This design was run with modified .lib files in place of the original ASAP7 PDK's. Gate delays, capacitances and power were changed (see the excerpt below), so these are not the results of the original ASAP7. The PDK's .lef, .gds and wire RC files are unchanged.

==> config.mk <==
export PLATFORM = asap7
export DESIGN_NAME = lcd_pic_writer
export DESIGN_NICKNAME = d
export VERILOG_FILES = /design/src/rtl/lcd_pkg.sv /design/src/rtl/lcd_wr_strobe.sv /design/src/rtl/lcd_pic_writer.sv
export SDC_FILE = /design/constraint.sdc
export NUM_CORES = 1
export LEC_CHECK = 0
export ABC_AREA = 1
export BUFFER_PORTS_ARGS = -buffer_cell BUFx2_ASAP7_75t_R
export CORE_MARGIN = 3
export CORE_UTILIZATION = 51
export CORNER = TC
export DETAILED_ROUTE_END_ITERATION = 8
export HOLD_SLACK_MARGIN = 5.0
export PLACE_DENSITY_LB_ADDON = 0.2
export SLEW_MARGIN = 20
export SYNTH_ARGS = -nofsm -noshare
export SYNTH_HDL_FRONTEND = slang
export SYNTH_SLANG_ARGS = --single-unit
export TC_NLDM_LIB_FILES = /design/modified/asap7sc7p5t_AO_RVT_TT_nldm_211120.lib /design/modified/asap7sc7p5t_INVBUF_RVT_TT_nldm_220122.lib /design/modified/asap7sc7p5t_OA_RVT_TT_nldm_211120.lib /design/modified/asap7sc7p5t_SIMPLE_RVT_TT_nldm_211120.lib /design/modified/asap7sc7p5t_SEQ_RVT_TT_nldm_220123.lib
==> constraint.sdc <==
# times in ps, capacitances in fF
create_clock -name clk -period 295 [get_ports clk]
set_clock_uncertainty 10 [all_clocks]
set_input_delay 0 -clock clk [delete_from_list [all_inputs] [get_ports clk]]
set_output_delay 0 -clock clk [all_outputs]
set_load 5 [all_outputs]
==> src/rtl/lcd_pkg.sv <==
// Shared definitions for the picture-ROM to LCD writer: FSM encodings and ROM word layout.
package lcd_pkg;

  localparam int unsigned ROM_LEN_W = 10;
  localparam int unsigned ROM_W     = 9;
  localparam int unsigned RS_BIT    = 0;
  localparam int unsigned DB_MSB    = 8;
  localparam int unsigned DB_LSB    = 1;
  localparam int unsigned DB_W      = DB_MSB - DB_LSB + 1;

  typedef enum logic [2:0] {
    IDLE  = 3'd0,
    SYNC  = 3'd1,
    LOAD  = 3'd2,
    WR_LO = 3'd3,
    WR_HI = 3'd4,
    ADV   = 3'd5,
    DONE  = 3'd6
  } state_e;

  typedef enum logic [1:0] {
    PH_IDLE = 2'd0,
    PH_LO   = 2'd1,
    PH_HI   = 2'd2
  } wr_phase_e;

endpackage

==> src/rtl/lcd_wr_strobe.sv <==
// WR strobe generator: on go, drives wr_n low for WR_LOW cycles then high for WR_HIGH cycles.
// The *_last_c flags mark the final cycle of each phase so the caller can step in lockstep.
module lcd_wr_strobe
  import lcd_pkg::*;
#(
  parameter int unsigned WR_LOW  = 2,
  parameter int unsigned WR_HIGH = 2,
  parameter int unsigned TW      = 4
) (
  input  logic clk,
  input  logic rst,
  input  logic go,
  output logic wr_n,
  output logic lo_last_c,
  output logic hi_last_c
);

  localparam logic [TW-1:0] LO_END = TW'(WR_LOW - 1);
  localparam logic [TW-1:0] HI_END = TW'(WR_HIGH - 1);

  wr_phase_e       ph_q, ph_d;
  logic [TW-1:0]   tmr_q, tmr_d;
  logic            wr_n_d;

  assign lo_last_c = (ph_q == PH_LO) && (tmr_q == LO_END);
  assign hi_last_c = (ph_q == PH_HI) && (tmr_q == HI_END);

  // Timer restarts from zero on every phase entry
  always_comb begin
    ph_d   = ph_q;
    tmr_d  = tmr_q + TW'(1);
    wr_n_d = 1'b1;
    case (ph_q)
      PH_IDLE: begin
        tmr_d = '0;
        if (go) begin
          ph_d   = PH_LO;
          wr_n_d = 1'b0;
        end
      end
      PH_LO: begin
        if (lo_last_c) begin
          ph_d  = PH_HI;
          tmr_d = '0;
        end else begin
          wr_n_d = 1'b0;
        end
      end
      PH_HI: begin
        if (hi_last_c) begin
          ph_d  = PH_IDLE;
          tmr_d = '0;
        end
      end
      default: begin
        ph_d  = PH_IDLE;
        tmr_d = '0;
      end
    endcase
  end

  always_ff @(posedge clk or posedge rst) begin
    if (rst) begin
      ph_q  <= PH_IDLE;
      tmr_q <= '0;
      wr_n  <= 1'b1;
    end else begin
      ph_q  <= ph_d;
      tmr_q <= tmr_d;
      wr_n  <= wr_n_d;
    end
  end

endmodule

==> src/rtl/lcd_pic_writer.sv <==
// Streams one picture ROM image onto an 8080-style write-only LCD bus.
// Outputs are registered from the state being entered, so they line up with the FSM state.
module lcd_pic_writer
  import lcd_pkg::*;
#(
  parameter int unsigned WR_LOW  = 2,
  parameter int unsigned WR_HIGH = 2,
  parameter int unsigned TW      = 4
) (
  input  logic                 clk,
  input  logic                 rst,
  input  logic                 start_i,
  input  logic [ROM_W-1:0]     rom_d_i,
  input  logic [ROM_LEN_W-1:0] rom_length_i,
  output logic                 rom_sync_o,
  output logic                 rom_en_o,
  output logic                 lcd_cs_n_o,
  output logic                 lcd_rs_o,
  output logic                 lcd_wr_n_o,
  output logic [DB_W-1:0]      lcd_db_o,
  output logic                 busy_o,
  output logic                 done_o,
  output logic [ROM_LEN_W-1:0] word_cnt_o
);

  state_e               state_q, state_d;
  logic [ROM_LEN_W-1:0] len_q, len_d, word_cnt_d;
  logic [DB_W-1:0]      db_d;
  logic                 rs_d, sync_d, en_d, cs_n_d, busy_d, done_d;
  logic                 strobe_go_c, lo_last_c, hi_last_c;

  assign strobe_go_c = (state_q == LOAD);

  lcd_wr_strobe #(
    .WR_LOW (WR_LOW),
    .WR_HIGH(WR_HIGH),
    .TW     (TW)
  ) u_wr_strobe (
    .clk      (clk),
    .rst      (rst),
    .go       (strobe_go_c),
    .wr_n     (lcd_wr_n_o),
    .lo_last_c(lo_last_c),
    .hi_last_c(hi_last_c)
  );

  // Next state, latched length and bus payload
  always_comb begin
    state_d    = state_q;
    len_d      = len_q;
    word_cnt_d = word_cnt_o;
    db_d       = lcd_db_o;
    rs_d       = lcd_rs_o;
    case (state_q)
      IDLE:    if (start_i) state_d = SYNC;
      SYNC: begin
        len_d   = rom_length_i;
        state_d = LOAD;
      end
      LOAD: begin
        db_d    = rom_d_i[DB_MSB:DB_LSB];
        rs_d    = rom_d_i[RS_BIT];
        state_d = WR_LO;
      end
      WR_LO:   if (lo_last_c) state_d = WR_HI;
      WR_HI:   if (hi_last_c) state_d = (word_cnt_o == len_q) ? DONE : ADV;
      ADV:     state_d = LOAD;
      DONE:    state_d = IDLE;
      default: state_d = IDLE;
    endcase

    sync_d = (state_d == SYNC);
    en_d   = (state_d != ADV);
    cs_n_d = (state_d == IDLE) || (state_d == DONE);
    busy_d = (state_d != IDLE);
    done_d = (state_d == DONE);
    if (state_d == SYNC)     word_cnt_d = '0;
    else if (state_d == ADV) word_cnt_d = word_cnt_o + ROM_LEN_W'(1);
  end

  always_ff @(posedge clk or posedge rst) begin
    if (rst) begin
      state_q    <= IDLE;
      len_q      <= '0;
      rom_sync_o <= 1'b0;
      rom_en_o   <= 1'b1;
      lcd_cs_n_o <= 1'b1;
      lcd_rs_o   <= 1'b0;
      lcd_db_o   <= '0;
      busy_o     <= 1'b0;
      done_o     <= 1'b0;
      word_cnt_o <= '0;
    end else begin
      state_q    <= state_d;
      len_q      <= len_d;
      rom_sync_o <= sync_d;
      rom_en_o   <= en_d;
      lcd_cs_n_o <= cs_n_d;
      lcd_rs_o   <= rs_d;
      lcd_db_o   <= db_d;
      busy_o     <= busy_d;
      done_o     <= done_d;
      word_cnt_o <= word_cnt_d;
    end
  end

endmodule

==> asap7_excerpts/config.mk <==
# Excerpt of asap7/config.mk
# A value set with ?= is a default, which the design's own settings replace.
export DONT_USE_CELLS          = *x1p*_ASAP7* *xp*_ASAP7*
export DONT_USE_CELLS          += SDF* ICG*
export IO_PLACER_H             ?= M4
export IO_PLACER_V             ?= M5
export MIN_ROUTING_LAYER       ?= M2
export MIN_CLK_ROUTING_LAYER   ?= M4
export MAX_ROUTING_LAYER       ?= M7
==> asap7_excerpts/tech.lef <==
# Excerpt of asap7/lef/asap7_tech_1x_201209.lef
LAYER M2
  TYPE ROUTING ;
  DIRECTION HORIZONTAL ;
  WIDTH 0.018 ;
  PITCH 0.045 0.036 ;
END M2
LAYER M3
  TYPE ROUTING ;
  DIRECTION VERTICAL ;
  PITCH 0.036 ;
  WIDTH 0.018 ;
END M3
LAYER M4
  TYPE ROUTING ;
  DIRECTION HORIZONTAL ;
  PITCH 0.048 ;
  WIDTH 0.024 ;
END M4
LAYER M5
  TYPE ROUTING ;
  DIRECTION VERTICAL ;
  PITCH 0.048 ;
  WIDTH 0.024 ;
END M5
LAYER M6
  TYPE ROUTING ;
  DIRECTION HORIZONTAL ;
  PITCH 0.064 ;
  WIDTH 0.032 ;
END M6
LAYER M7
  TYPE ROUTING ;
  DIRECTION VERTICAL ;
  PITCH 0.064 ;
  WIDTH 0.032 ;
  TYPE ROUTING ;
  DIRECTION VERTICAL ;
END M7
# Excerpt of asap7/lef/asap7sc7p5t_28_R_1x_220121a.lef
SITE asap7sc7p5t
  CLASS CORE ;
  SIZE 0.054 BY 0.270 ;
END asap7sc7p5t
==> asap7_excerpts/setRC.tcl <==
# Excerpt of asap7/setRC.tcl
# Resistance in kohm and capacitance in fF, per um of wire. Final timing uses extracted values instead.
set_layer_rc -layer M2 -resistance 4.62311E-02 -capacitance 1.84542E-01
set_layer_rc -layer M3 -resistance 3.63251E-02 -capacitance 1.53955E-01
set_layer_rc -layer M4 -resistance 2.03083E-02 -capacitance 1.89434E-01
set_layer_rc -layer M5 -resistance 1.93005E-02 -capacitance 1.71593E-01
set_layer_rc -layer M6 -resistance 1.18619E-02 -capacitance 1.76146E-01
set_layer_rc -layer M7 -resistance 1.25311E-02 -capacitance 1.47030E-01
set_wire_rc -signal -resistance 3.23151E-02 -capacitance 1.73323E-01
set_wire_rc -clock -resistance 5.13971E-02 -capacitance 1.44549E-01
==> asap7_excerpts/modified/cells.lib <==
/* Modified .lib (not the original ASAP7 values) */
/* An excerpt, not the whole library; the values are the modified ones that the flow read. It holds,
   for a selection of cell families, the type with the most total area after synthesis. Some cells
   of the worst setup path after layout are included. Delay tables are given for some arcs of that
   path, cut to the rows and columns near its slews and loads. Where several tables fit an arc's
   edges, the slowest sets its delay; tables that set no delay on this path are left out. The other
   tables are samples, cut to their first index points. All files have the units and conditions of
   the first. Everything else is left out. */
/* /design/modified/asap7sc7p5t_AO_RVT_TT_nldm_211120.lib (modified) */
library (asap7sc7p5t_AO_RVT_TT_nldm_211120) {
  delay_model : table_lookup;
  capacitive_load_unit (1,ff);
  leakage_power_unit : "1pW";
  time_unit : "1ps";
  voltage_unit : "1V";
  input_threshold_pct_fall : 50;
  input_threshold_pct_rise : 50;
  nom_voltage : 0.7;
  output_threshold_pct_fall : 50;
  output_threshold_pct_rise : 50;
  slew_lower_threshold_pct_fall : 10;
  slew_lower_threshold_pct_rise : 10;
  slew_upper_threshold_pct_fall : 90;
  slew_upper_threshold_pct_rise : 90;
  lu_table_template (delay_template_7x7_x1) {
    variable_1 : input_net_transition;
    variable_2 : total_output_net_capacitance;
  }
  cell (AO21x1_ASAP7_75t_R) {
    area : 0.08748;
    leakage_power () {
      value : 175.933;
    }
    pin (Y) {
      direction : output;
      function : "(A1 * A2) + (B)";
      timing () {
        related_pin : "A1";
        timing_sense : positive_unate;
        timing_type : combinational;
        cell_rise (delay_template_7x7_x1) {
          index_1 ("5, 10, 20");
          index_2 ("0.72, 1.44");
          values ( \
            "13.7994, 16.5078", \
            "14.7163, 17.4234", \
            "16.4006, 19.1106" \
          );
        }
      }
    }
    pin (A1) {
      direction : input;
      capacitance : 0.789555;
      rise_capacitance : 0.789555;
      fall_capacitance : 0.77742;
    }
    pin (A2) {
      direction : input;
      capacitance : 0.809428;
      rise_capacitance : 0.809428;
      fall_capacitance : 0.808846;
    }
    pin (B) {
      direction : input;
      capacitance : 0.810447;
      rise_capacitance : 0.801604;
      fall_capacitance : 0.810447;
    }
  }
}
/* /design/modified/asap7sc7p5t_INVBUF_RVT_TT_nldm_220122.lib (modified) */
library (asap7sc7p5t_INVBUF_RVT_TT_nldm_211120) {
  lu_table_template (delay_template_7x7_x1) {
    variable_1 : input_net_transition;
    variable_2 : total_output_net_capacitance;
  }
  power_lut_template (power_template_7x7_x1) {
    variable_1 : input_transition_time;
    variable_2 : total_output_net_capacitance;
  }
  cell (BUFx6f_ASAP7_75t_R) {
    area : 0.1458;
    leakage_power () {
      value : 442.014;
    }
    pin (Y) {
      direction : output;
      function : "A";
      timing () {
        related_pin : "A";
        timing_sense : positive_unate;
        timing_type : combinational;
        cell_rise (delay_template_7x7_x1) {
          index_1 ("5, 10, 20");
          index_2 ("2.88, 5.76, 11.52");
          values ( \
            "16.4516, 19.1636, 23.9264", \
            "18.3903, 21.0968, 25.8664", \
            "22.0926, 24.7881, 29.5379" \
          );
        }
      }
    }
    pin (A) {
      direction : input;
      capacitance : 1.65996;
      rise_capacitance : 1.65833;
      fall_capacitance : 1.65996;
    }
  }
  cell (INVx1_ASAP7_75t_R) {
    area : 0.04374;
    leakage_power () {
      value : 46.0429;
    }
    pin (Y) {
      direction : output;
      function : "!A";
      internal_power () {
        related_pin : "A";
        rise_power (power_template_7x7_x1) {
          index_1 ("5, 10");
          index_2 ("0.72, 1.44");
          values ( \
            "0.216405, 0.222067", \
            "0.206902, 0.212244" \
          );
        }
      }
    }
    pin (A) {
      direction : input;
      capacitance : 0.756312;
      rise_capacitance : 0.756312;
      fall_capacitance : 0.755969;
    }
  }
  cell (INVx2_ASAP7_75t_R) {
    area : 0.05832;
    pin (Y) {
      direction : output;
      function : "!A";
      timing () {
        related_pin : "A";
        timing_sense : negative_unate;
        timing_type : combinational;
        cell_rise (delay_template_7x7_x1) {
          index_1 ("40, 80");
          index_2 ("1.44, 2.88, 5.76");
          values ( \
            "12.0438, 16.2676, 22.5271", \
            "16.2202, 22.0665, 30.8612" \
          );
        }
      }
    }
    pin (A) {
      direction : input;
      capacitance : 1.45523;
      rise_capacitance : 1.45523;
      fall_capacitance : 1.45376;
    }
  }
}
/* /design/modified/asap7sc7p5t_OA_RVT_TT_nldm_211120.lib (modified) */
library (asap7sc7p5t_OA_RVT_TT_nldm_211120) {
  lu_table_template (delay_template_7x7_x1) {
    variable_1 : input_net_transition;
    variable_2 : total_output_net_capacitance;
  }
  cell (OAI21x1_ASAP7_75t_R) {
    area : 0.11664;
    leakage_power () {
      value : 123.275;
    }
    pin (Y) {
      direction : output;
      function : "(!A1 * !A2) + (!B)";
      timing () {
        related_pin : "B";
        timing_sense : negative_unate;
        timing_type : combinational;
        when : "(!A1 * A2)";
        cell_fall (delay_template_7x7_x1) {
          index_1 ("20, 40, 80");
          index_2 ("2.88, 5.76");
          values ( \
            "17.242, 24.5334", \
            "22.3056, 30.6022", \
            "29.3543, 40.2138" \
          );
        }
      }
    }
    pin (A1) {
      direction : input;
      capacitance : 1.12352;
      rise_capacitance : 1.12352;
      fall_capacitance : 1.10802;
    }
    pin (A2) {
      direction : input;
      capacitance : 0.962022;
      rise_capacitance : 0.962022;
      fall_capacitance : 0.961946;
    }
    pin (B) {
      direction : input;
      capacitance : 1.2632;
      rise_capacitance : 1.26104;
      fall_capacitance : 1.2632;
    }
  }
}
/* /design/modified/asap7sc7p5t_SIMPLE_RVT_TT_nldm_211120.lib (modified) */
library (asap7sc7p5t_SIMPLE_RVT_TT_nldm_211120) {
  lu_table_template (delay_template_7x7_x1) {
    variable_1 : input_net_transition;
    variable_2 : total_output_net_capacitance;
  }
  power_lut_template (power_template_7x7_x1) {
    variable_1 : input_transition_time;
    variable_2 : total_output_net_capacitance;
  }
  cell (AND2x2_ASAP7_75t_R) {
    area : 0.08748;
    leakage_power () {
      value : 121.327;
    }
    pin (Y) {
      direction : output;
      function : "(A * B)";
      timing () {
        related_pin : "B";
        timing_sense : positive_unate;
        timing_type : combinational;
        cell_rise (delay_template_7x7_x1) {
          index_1 ("5, 10, 20");
          index_2 ("1.44, 2.88, 5.76");
          values ( \
            "15.7038, 18.6298, 23.727", \
            "17.044, 19.9644, 25.0435", \
            "19.513, 22.4118, 27.506" \
          );
        }
      }
      internal_power () {
        related_pin : "B";
        rise_power (power_template_7x7_x1) {
          index_1 ("5, 10");
          index_2 ("1.44, 2.88");
          values ( \
            "0.225875, 0.236101", \
            "0.221512, 0.231626" \
          );
        }
      }
    }
    pin (A) {
      direction : input;
      capacitance : 0.555825;
      rise_capacitance : 0.555825;
      fall_capacitance : 0.540618;
    }
    pin (B) {
      direction : input;
      capacitance : 0.60527;
      rise_capacitance : 0.604929;
      fall_capacitance : 0.60527;
    }
  }
  cell (NAND2x1_ASAP7_75t_R) {
    area : 0.08748;
    leakage_power () {
      value : 72.076;
    }
    pin (Y) {
      direction : output;
      function : "(!A) + (!B)";
      timing () {
        related_pin : "B";
        timing_sense : negative_unate;
        timing_type : combinational;
        cell_rise (delay_template_7x7_x1) {
          index_1 ("10, 20, 40, 80");
          index_2 ("2.88, 5.76, 11.52, 23.04");
          values ( \
            "19.0423, 30.5922, 53.3917, 98.8044", \
            "22.6515, 34.1504, 57.0868, 102.469", \
            "29.8862, 41.8162, 64.6018, 110.272", \
            "40.686, 55.8825, 79.3889, 124.63" \
          );
        }
      }
    }
    pin (A) {
      direction : input;
      capacitance : 1.32685;
      rise_capacitance : 1.32685;
      fall_capacitance : 1.27832;
    }
    pin (B) {
      direction : input;
      capacitance : 1.32704;
      rise_capacitance : 1.32505;
      fall_capacitance : 1.32704;
    }
  }
  cell (NOR2x1_ASAP7_75t_R) {
    area : 0.08748;
    leakage_power () {
      value : 77.9597;
    }
    pin (Y) {
      direction : output;
      function : "(!A * !B)";
      timing () {
        related_pin : "A";
        timing_sense : negative_unate;
        timing_type : combinational;
        cell_rise (delay_template_7x7_x1) {
          index_1 ("5, 10");
          index_2 ("0.72, 1.44, 2.88");
          values ( \
            "10.5406, 13.727, 20.0043", \
            "12.2483, 15.4599, 21.7698" \
          );
        }
      }
    }
    pin (A) {
      direction : input;
      capacitance : 1.13154;
      rise_capacitance : 1.08903;
      fall_capacitance : 1.13154;
    }
    pin (B) {
      direction : input;
      capacitance : 1.14941;
      rise_capacitance : 1.14941;
      fall_capacitance : 1.14662;
    }
  }
  cell (OR3x1_ASAP7_75t_R) {
    area : 0.08748;
    leakage_power () {
      value : 79.0292;
    }
    pin (Y) {
      direction : output;
      function : "(A) + (B) + (C)";
      timing () {
        related_pin : "A";
        timing_sense : positive_unate;
        timing_type : combinational;
        cell_rise (delay_template_7x7_x1) {
          index_1 ("5, 10, 20");
          index_2 ("0.72, 1.44");
          values ( \
            "15.0343, 18.4924", \
            "16.9279, 20.3794", \
            "20.1766, 23.6365" \
          );
        }
      }
    }
    pin (A) {
      direction : input;
      capacitance : 0.816282;
      rise_capacitance : 0.816282;
      fall_capacitance : 0.813389;
    }
    pin (B) {
      direction : input;
      capacitance : 0.763226;
      rise_capacitance : 0.747605;
      fall_capacitance : 0.763226;
    }
    pin (C) {
      direction : input;
      capacitance : 0.76362;
      rise_capacitance : 0.746543;
      fall_capacitance : 0.76362;
    }
  }
  cell (TIEHIx1_ASAP7_75t_R) {
    area : 0.04374;
    leakage_power () {
      value : 1.17496;
    }
    pin (H) {
      direction : output;
      function : "1";
    }
  }
  cell (XNOR2x2_ASAP7_75t_R) {
    area : 0.16038;
    leakage_power () {
      value : 264.921;
    }
    pin (Y) {
      direction : output;
      function : "(A * B) + (!A * !B)";
      timing () {
        related_pin : "A";
        timing_sense : positive_unate;
        timing_type : combinational;
        when : "B";
        cell_rise (delay_template_7x7_x1) {
          index_1 ("5, 10, 20");
          index_2 ("1.44, 2.88");
          values ( \
            "20.1097, 23.5035", \
            "21.17, 24.5633", \
            "23.2345, 26.6166" \
          );
        }
      }
    }
    pin (A) {
      direction : input;
      capacitance : 1.14773;
      rise_capacitance : 1.1427;
      fall_capacitance : 1.14773;
    }
    pin (B) {
      direction : input;
      capacitance : 1.10961;
      rise_capacitance : 1.10961;
      fall_capacitance : 0.986209;
    }
  }
}
/* /design/modified/asap7sc7p5t_SEQ_RVT_TT_nldm_220123.lib (modified) */
library (asap7sc7p5t_SEQ_RVT_TT_nldm_220123) {
  lu_table_template (delay_template_7x7) {
    variable_1 : input_net_transition;
    variable_2 : total_output_net_capacitance;
  }
  power_lut_template (passive_power_template_7x1) {
    variable_1 : input_transition_time;
  }
  cell (DFFASRHQNx1_ASAP7_75t_R) {
    area : 0.37908;
    leakage_power () {
      value : 418.405;
    }
    pin (QN) {
      direction : output;
      function : "IQN";
      timing () {
        related_pin : "CLK";
        timing_sense : non_unate;
        timing_type : rising_edge;
        cell_fall (delay_template_7x7) {
          index_1 ("20, 40, 80, 160");
          index_2 ("2.88, 5.76");
          values ( \
            "75.9215, 90.0246", \
            "81.8726, 95.9799", \
            "90.5044, 104.616", \
            "102.275, 116.386" \
          );
        }
      }
    }
    pin (CLK) {
      direction : input;
      capacitance : 0.541592;
      rise_capacitance : 0.541592;
      fall_capacitance : 0.539482;
      internal_power () {
        when : "(!D * !RESETN * !SETN * !QN)";
        rise_power (passive_power_template_7x1) {
          index_1 ("5, 10");
          values ( \
            "0.395181, 0.39088" \
          );
        }
      }
    }
    pin (D) {
      direction : input;
      capacitance : 0.657164;
      rise_capacitance : 0.657164;
      fall_capacitance : 0.653743;
    }
    pin (RESETN) {
      direction : input;
      capacitance : 0.865554;
      rise_capacitance : 0.865554;
      fall_capacitance : 0.862669;
    }
    pin (SETN) {
      direction : input;
      capacitance : 1.26296;
      rise_capacitance : 1.26037;
      fall_capacitance : 1.26296;
    }
    ff (IQN,IQNN) {
      clear : "!SETN";
      clocked_on : "CLK";
      next_state : "!D";
      preset : "!RESETN";
    }
  }
}
(results with the modified .lib)
; Yosys cells after proc, flatten, opt, wreduce, memory -nomap -nowiden
; Cells that the tools add are included.
[op_classes]
addsub = 2
n_mul = 0
n_div = 0
magnitude_cmp = 0
n_eq_ne = 16
shifts = 0
muxes = 17
n_bitwise = 0
reduce_logical = 10
[op_table]
columns = operator, count
row1 = 10-bit 2-to-1 mux, 2
row2 = 3-bit case mux with 5 select lines, 1
row3 = "3-bit equality test, second input constant", 4
row4 = "10-bit by 1-bit adder with 10-bit output, second input constant", 1
row5 = 10-bit equality test, 1
row6 = 3-bit 2-to-1 mux, 3
row7 = 2-bit 2-to-1 mux, 4
row8 = 4-bit 2-to-1 mux, 2
row9 = 4-bit case mux with 2 select lines, 1
row10 = "3-bit by 1-bit equality test with 1-bit output, second input constant", 2
row11 = "3-bit by 2-bit equality test with 1-bit output, second input constant", 2
row12 = 3-bit zero test, 2
row13 = "2-bit inequality test, second input constant", 3
row14 = 2-bit case mux with 3 select lines, 1
row15 = "4-bit by 1-bit adder with 4-bit output, second input constant", 1
row16 = "4-bit by 1-bit equality test with 1-bit output, second input constant", 1
row17 = "3-bit inequality test, second input constant", 1
row18 = 3-bit AND reduction, 1
row19 = 3-bit nonzero test, 1
row20 = "2-bit by 1-bit equality test with 1-bit output, second input constant", 1
row21 = "2-bit equality test, second input constant", 1
row22 = 1-bit logical AND, 2
row23 = 2-bit zero test, 1
row24 = 1-bit 2-to-1 mux, 2
row25 = 4 further kinds, 4
[totals]
regBits = 44
latchBits = 0
mem_bits_rw = 0
rom_bits = 0
in_bits = 22
out_inout_bits = 25
word_cells = 58
memories = 0

; Logic depth before layout (Yosys ltp)
[depth]
depth_word = 7
depth_mapped = 10
mapped_depth_nobuf = 10

; Hierarchy
; From an unflattened synthesis, not the netlist that was laid out.
[hier_totals]
hier_cells = 266
hier_area_um2 = 36.581
[modules_own_cells]
columns = mod, instances, cells_per_inst, area_per_inst_um2, seq_area_each_um2
row1 = lcd_pic_writer, 1, 225, 30.735, 14.026
row2 = lcd_wr_strobe, 1, 41, 5.847, 2.654

; Worst setup path before layout
; Ideal clock, no wire load.
[synth_path]
path_type = register to register
start = reg word_cnt_o[1]
end = reg word_cnt_o[9]
setup_ps = 24.1
arrival_time_ps = 254.0
path_slack_ps = 6.9
path_stages_with_launch = 9
n_path_buf = 0
synth_period_minus_slack_ps = 288.1
cell_sequence = DFFASRHQNx1 -> XNOR2x2 -> AND2x2 -> AND2x4 -> NAND2x2 -> OAI21x1 -> NAND2x1 -> INVx1 -> OAI21x1
[synth_via]
elab_chain_cells = 6
elab_cells_between_ends = 10
cone_classes = add/sub: 1 / eq/ne: 3 / mux: 5 / reduce/logical: 1
[synth_rtl]
columns = element, line_no
row1 = start: declaration, lcd_pic_writer.sv:23  ; output logic [ROM_LEN_W-1:0] word_cnt_o
row2 = start signal: assignment, lcd_pic_writer.sv:103  ; word_cnt_o <= word_cnt_d;
row3 = 10-bit equality test, lcd_pic_writer.sv:66  ; WR_HI: if (hi_last_c) state_d = (word_cnt_o == len_q) ? DONE : ADV;
row4 = 2-bit 2-to-1 mux, lcd_pic_writer.sv:66
row5 = 3-bit 2-to-1 mux, lcd_pic_writer.sv:66
row6 = 3-bit case mux with 5 select lines, lcd_pic_writer.sv:54  ; case (state_q)
row7 = 3-bit by 1-bit equality test with 1-bit output / 3-bit equality test (equally long branches), "lcd_pic_writer.sv:77, lcd_pic_writer.sv:78"
row8 = 10-bit 2-to-1 mux / 2-bit nonzero test (equally long branches), -
; Parallel ways exist; a longest one is shown, timed or not. The select of a mux whose other input is x is not followed.
; A chain may end at the register's enable or synchronous reset.

; Final worst setup path
[layout_path]
start = reg u_wr_strobe.tmr_q[0]
end = reg word_cnt_o[9]
[layout_via]
elab_chain_cells = 6
elab_cells_between_ends = 10
cone_classes = eq/ne: 3 / mux: 4 / reduce/logical: 3
[layout_rtl]
columns = element, line_no
row1 = start: declaration, lcd_wr_strobe.sv:22  ; logic [TW-1:0] tmr_q, tmr_d;
row2 = start signal: assignment, lcd_wr_strobe.sv:69  ; tmr_q <= tmr_d;
row3 = 4-bit by 1-bit equality test with 1-bit output (*), "lcd_wr_strobe.sv:25, lcd_wr_strobe.sv:26"
row4 = 1-bit logical AND (on tied branches), "lcd_wr_strobe.sv:25, lcd_wr_strobe.sv:26"
row5 = 3-bit 2-to-1 mux (on tied branches), "lcd_pic_writer.sv:65, lcd_pic_writer.sv:66"
row6 = 3-bit case mux with 5 select lines (*), lcd_pic_writer.sv:54
row7 = 3-bit by 1-bit equality test with 1-bit output / 3-bit equality test (equally long branches), "lcd_pic_writer.sv:77, lcd_pic_writer.sv:78"
row8 = 10-bit 2-to-1 mux / 2-bit nonzero test (equally long branches), -
; Every way passes the cells marked *; elsewhere a longest branch is shown, timed or not.

; Use of the excerpt's cells after synthesis
[synth_cell_usage]
columns = cell, count, total_area_um2
row1 = DFFASRHQNx1, 44, 16.680
row2 = INVx1, 48, 2.100
row3 = AND2x2, 22, 1.925
row4 = AO21x1, 22, 1.925
row5 = OAI21x1, 16, 1.866
row6 = XNOR2x2, 11, 1.764
row7 = NAND2x1, 20, 1.750
row8 = BUFx6f, 3, 0.437
row9 = NOR2x1, 3, 0.262
row10 = INVx2, 3, 0.175
row11 = OR3x1, 2, 0.175
row12 = TIEHIx1, 1, 0.044
row13 = other types (11), 51, 5.482
row14 = total, 246, 34.584

; Worst setup path after layout, arc by arc
; Loads are pin plus wire capacitance. Wire resistance can move a delay away from a plain table lookup.
[layout_launch]
path_type = register to register
launch_clock_arrival_ps = 67.7
[layout_arcs]
columns = cell, pins, edges, wire_delay_in_ps, input_slew_ps, fanout, output_load_fF, arc_delay_ps
row1 = DFFASRHQNx1, CLK->QN, rise->fall, 0.0, 48.9, 3, 3.01, 84.3
row2 = INVx2, A->Y, fall->rise, 0.3, 41.4, 2, 1.76, 13.1
row3 = AND2x2, B->Y, rise->rise, 0.1, 14.9, 3, 2.01, 19.4
row4 = AND2x2, B->Y, rise->rise, 0.1, 11.9, 4, 3.02, 20.6
row5 = AND3x1, A->Y, rise->rise, 0.2, 15.1, 2, 2.18, 25.6
row6 = OAI21x1, B->Y, rise->fall, 0.1, 20.7, 5, 5.44, 23.8
row7 = NAND2x1, B->Y, fall->rise, 0.3, 36.0, 7, 7.43, 46.4
row8 = INVx1, A->Y, rise->fall, 1.0, 75.2, 1, 1.14, 16.6
row9 = OAI21x1, A1->Y, fall->rise, 0.0, 19.0, 1, 0.77, 13.2
[layout_capture]
arrival_time_ps = 333.0
required_time_ps = 335.0
path_slack_ps = 2.1

(results with the modified .lib)
==> results <==
- The dominant combinational cell family by area after synthesis is simple AND/OR/NAND/NOR gates.
- The number of hold violations in the final report was 0.
- The clock network fraction of design power is 0.090.
- The net count of the finished layout is roughly 460.
- The length of the first detailed-routing pass in iterations is 2.
- The count of state elements after synthesis is between 40 and 50.
- Tracing the worst setup path back leads to its startpoint at u_wr_strobe.tmr_q[0]$_DFF_PP0_.
- The wire length of the first global-routing pass is 1240 um.
- The gate family responsible for the most delay along the worst path is simple AND/OR/NAND/NOR gates.
- In this run the remaining antenna-violating nets after routing total 0.
- The initialized floorplan defines 29 standard-cell rows.
- The startpoint of the worst-slack reg-to-reg timing path is u_wr_strobe.tmr_q[0]$_DFF_PP0_.
- Synthesis handed over a netlist of 246 instances.
- Measured along the y axis, the die boundary spans 14.2 um.
- Clock tree synthesis inserted a total of 5 buffers.
- The congestion estimate from routability-driven global placement came to 0.533.
- In this run the number of H-tree levels came out at 2.
- Of all nets on the critical path, the largest fanout is 7.
- The remaining global-route overflow is 0.
- STA puts the critical path data required time at around 340 ps.
- The starting utilization of the core area is 0.538.
- The total count of max-transition violations in the final report is 0.
- The worst setup path is of the reg -> reg kind.
- The flow ran to the end, and the final reports show no timing, DRC or antenna violations.
- The register clock-pin slew on the reported worst setup and hold paths is 51 ps.
- The clock tree from TritonCTS is done.
- The remaining design rule violation count is 0.
- The total negative slack for setup checks is 0 ps.
- The worst-margin pin slew is around 95 ps.
- For this block, the initial DRC count from the detailed router was between 60 and 70.
- Counting I/O delays and the setup requirement, the final critical path takes between 200 and 300 ps.
- The compound-cell area share of the yosys netlist was 0.164.
- The largest buffer count on any clock path is 2.
- In this run the register-to-register setup slack is 2 ps.
- The register area share after synthesis is 0.482.
- The worst setup path is captured at a flip-flop.
- The number of different library cells used by synthesis comes to 23.
- The number of top-level design ports is 47.
- The internal cell power is 0.000765 W.
- Of the total synthesized cell area, the portion taken by AND, OR, NAND and NOR gates is 0.197.
- Detailed placement ended at an HPWL of around 550 um.
- The switching power summed over all nets is roughly 0.0004 W.
- In this run the worst hold path is classified as in -> reg.
- The period utilization is 0.993.
- The number of I/O port buffers is 46.
- In this run the power density over the cells is 23500 mW/mm2.
- The maximum ir drop on the vdd rail is 6.28 mV.
- The total detailed-routing wirelength is slightly below 800 um.
- The number of warnings reported in the yosys synthesis log is 1.
- The leakage power summed over all cells is between 40 and 50 nW.
- The max-capacitance violation count is 0.
- The critical path buffer and inverter count is 2.
- The tree is rooted in a BUFx2_ASAP7_75t_R.
- For this run, the top clock speed supported by timing is between 3000 and 4000 MHz.
- The overall die area is roughly 200 um2.
- Of the total synthesized cell area, the portion taken by XOR and XNOR cells is 0.0700.
- The share of total power dissipated in sequential elements is 0.347.
- Each instance of the synthesized netlist takes up on average about 0.14 um2.
- Of the total power, combinational logic draws 0.563.
- The endpoint identified for the worst register-to-register timing path is word_cnt_o[9]$_DFFE_PP0P_.
- The critical path ends at word_cnt_o[9]$_DFFE_PP0P_.
- The synthesis-to-layout area growth is 43.6%.
- After synthesis the cells add up to ~35 um2.
- After detailed routing, the number of vias per cell comes to 5.52.
- The largest individual stage delay along the critical path comes from the cell DFFASRHQNx1_ASAP7_75t_R.
- The element type at the critical path start is a flip-flop.
- For the worst setup path, the data arrival time is between 300 and 400 ps.
- The total power draw is between 0.001 and 0.0015 W.
- The final antenna diode count is 0.
- Setup violations remaining at the end of the flow were counted as 0.
- The adder-cell area share of the yosys netlist is 0.
- The die width is ~14 um.
- The placeable core area is between 60 and 70 um2.
- For this run, the slowest stage of the critical path takes ~84 ps.
- Clock latency on the worst-skew pair, taken at its later pin, is just under 70 ps.
- Setup repair after global routing could not meet its margin everywhere.
- The number of clock sinks seen by CTS is between 40 and 50.
- The critical path goes through INVx2 -> AND2x2 -> AND2x2 -> AND3x1 -> OAI21x1 -> NAND2x1 -> INVx1 -> OAI21x1.
- The total global routing track utilization is 0.0481.
- Dividing the detail-routed wire length by the instance count gives about 1.6 um.
- The critical path depth is 8.
- The pin count of the biggest net entering global routing is 45.
- The routed layout has about 2800 vias.
- The number of global-route vias before repair was around 2600.
- The path depth of the worst reg2reg path is 8.
- The switching share of power is 0.345.
- The share of layout cells above drive strength 1 is 0.492.
- The relative slew slack is 0.702.
==> worst min-delay path by stage <==
stage                                from                        end  cells after the start
after floorplan           rom_length_i[4]       len_q[4]$_DFFE_PP0P_                      1
after global placement    rom_length_i[2]       len_q[2]$_DFFE_PP0P_                      2
after detailed placement  rom_length_i[9]       len_q[9]$_DFFE_PP0P_                      2
after CTS                             rst       lcd_rs_o$_DFFE_PP0P_                      6
after global routing              start_i  word_cnt_o[1]$_DFFE_PP0P_                      7
final                             start_i  word_cnt_o[1]$_DFFE_PP0P_                      7
==> cells in the final DEF, fill, tap and decap left out <==
master and count:
AND2x2_ASAP7_75t_R 22, AND2x4_ASAP7_75t_R 3, AND3x1_ASAP7_75t_R 19, AND3x2_ASAP7_75t_R 1, AND3x4_ASAP7_75t_R 1, AO21x1_ASAP7_75t_R 22
AOI21x1_ASAP7_75t_R 4, BUFx2_ASAP7_75t_R 133, BUFx3_ASAP7_75t_R 19, BUFx6f_ASAP7_75t_R 5, DFFASRHQNx1_ASAP7_75t_R 44, INVx1_ASAP7_75t_R 48
INVx2_ASAP7_75t_R 3, INVx4_ASAP7_75t_R 1, NAND2x1_ASAP7_75t_R 20, NAND2x2_ASAP7_75t_R 1, NAND3x1_ASAP7_75t_R 1, NOR2x1_ASAP7_75t_R 3
OA21x2_ASAP7_75t_R 14, OAI21x1_ASAP7_75t_R 16, OR3x1_ASAP7_75t_R 2, TIEHIx1_ASAP7_75t_R 44, XNOR2x1_ASAP7_75t_R 1, XNOR2x2_ASAP7_75t_R 11
XOR2x2_ASAP7_75t_R 3
==> cells in the mapped netlist <==
library cell,number,share of area
DFFASRHQNx1_ASAP7_75t_R,44,0.48
AOI21x1_ASAP7_75t_R,4,0.013
TIEHIx1_ASAP7_75t_R,1,0.0013
AND2x4_ASAP7_75t_R,3,0.013
NOR2x1_ASAP7_75t_R,3,0.0076
AND2x2_ASAP7_75t_R,22,0.056
BUFx6f_ASAP7_75t_R,3,0.013
AND3x4_ASAP7_75t_R,1,0.0059
NAND2x1_ASAP7_75t_R,20,0.051
INVx2_ASAP7_75t_R,3,0.0051
BUFx3_ASAP7_75t_R,1,0.0025
OA21x2_ASAP7_75t_R,14,0.041
XNOR2x2_ASAP7_75t_R,11,0.051
NAND3x1_ASAP7_75t_R,1,0.0046
OR3x1_ASAP7_75t_R,2,0.0051
XOR2x2_ASAP7_75t_R,3,0.014
AND3x1_ASAP7_75t_R,20,0.051
OAI21x1_ASAP7_75t_R,16,0.054
INVx1_ASAP7_75t_R,48,0.061
AO21x1_ASAP7_75t_R,22,0.056
BUFx2_ASAP7_75t_R,2,0.0042
XNOR2x1_ASAP7_75t_R,1,0.0051
NAND2x2_ASAP7_75t_R,1,0.0042
==> metal layers <==
layer / GRT usage / vias to the layer above / wire [um]
M2: 0.102 / 1485 / 294
M7: 0 / - / 0
M1: - / 1102 / -
M5: 0.0127 / 0 / 28
M6: 0 / 0 / 0
M4: 0.0215 / 26 / 75
M3: 0.0974 / 139 / 386
==> timing repair <==
action,in CTS,in global routing
pin swaps,0,4
gates resized for setup,0,1
gates cloned,0,0
hold endpoints to repair,70,2
hold buffers,81,1
endpoints found under the setup margin,1,5
setup buffers,0,6
==> sequential cells by signal, indices dropped and copies added, names as in the netlist <==
signal,cells
len_q,10
lcd_db_o,8
state_q,3
u_wr_strobe.tmr_q,4
rom_sync_o,1
lcd_rs_o,1
done_o,1
lcd_cs_n_o,1
word_cnt_o,10
busy_o,1
rom_en_o,1
u_wr_strobe.ph_q,2
u_wr_strobe.wr_n,1
==> worst reg2reg max path, delay by kind of cell, from the launching register on <==
family	cells	stage delay [ps]
simple gates	4	113
flops	1	84
compound gates	2	37
buf+inv	2	31
==> cell type report <==
cell class | instances | area (um2)
inverters | 51 | 2.27
fillers | 306 | 14.6
repair buffers | 151 | 11.6
well taps | 58 | 1.69
multi-input cells | 144 | 14.9
clock inverters | 1 | 0.0875
flip-flops and latches | 44 | 16.7
tie cells | 44 | 1.92
clock buffers | 6 | 0.510
==> power groups by stage <==
stage | sequential, W | combinational, W | clock, W
floorplan | 0.000416 | 0.000420 | 0
global placement | 0.000415 | 0.000517 | 0
detailed placement | 0.000416 | 0.000521 | 0
CTS | 0.000406 | 0.000630 | 0.000106
global route | 0.000408 | 0.000683 | 0.000111
finish | 0.000405 | 0.000658 | 0.000106
==> metrics by stage <==
stage | util | setup WS, ps | hold WS, ps | std cells | cell area (um2)
floorplan | - | 6.85 | -1.92 | 289 | 36.5
global placement | 0.662 | 13.5 | 16.4 | 404 | 42.6
detailed placement | 0.662 | 6.03 | 16.5 | 404 | 42.6
CTS | 0.763 | -0.251 | 5.09 | 492 | 49.1
global route | 0.773 | -8.24 | 6.48 | 499 | 49.7
finish | 0.773 | 2.06 | 8.15 | 499 | 49.7
==> kinds of logic (layout without fill, tap and decap cells) <==
family | count (synthesis) | count (layout)
and+or+nand+nor | 73 | 73
buffers and inverters | 57 | 209
AOI/OAI and AO/OA | 56 | 56
DFF | 44 | 44
xor gates and xnor gates | 15 | 15
other | 1 | 44
Power figures use the tool's default switching activity.
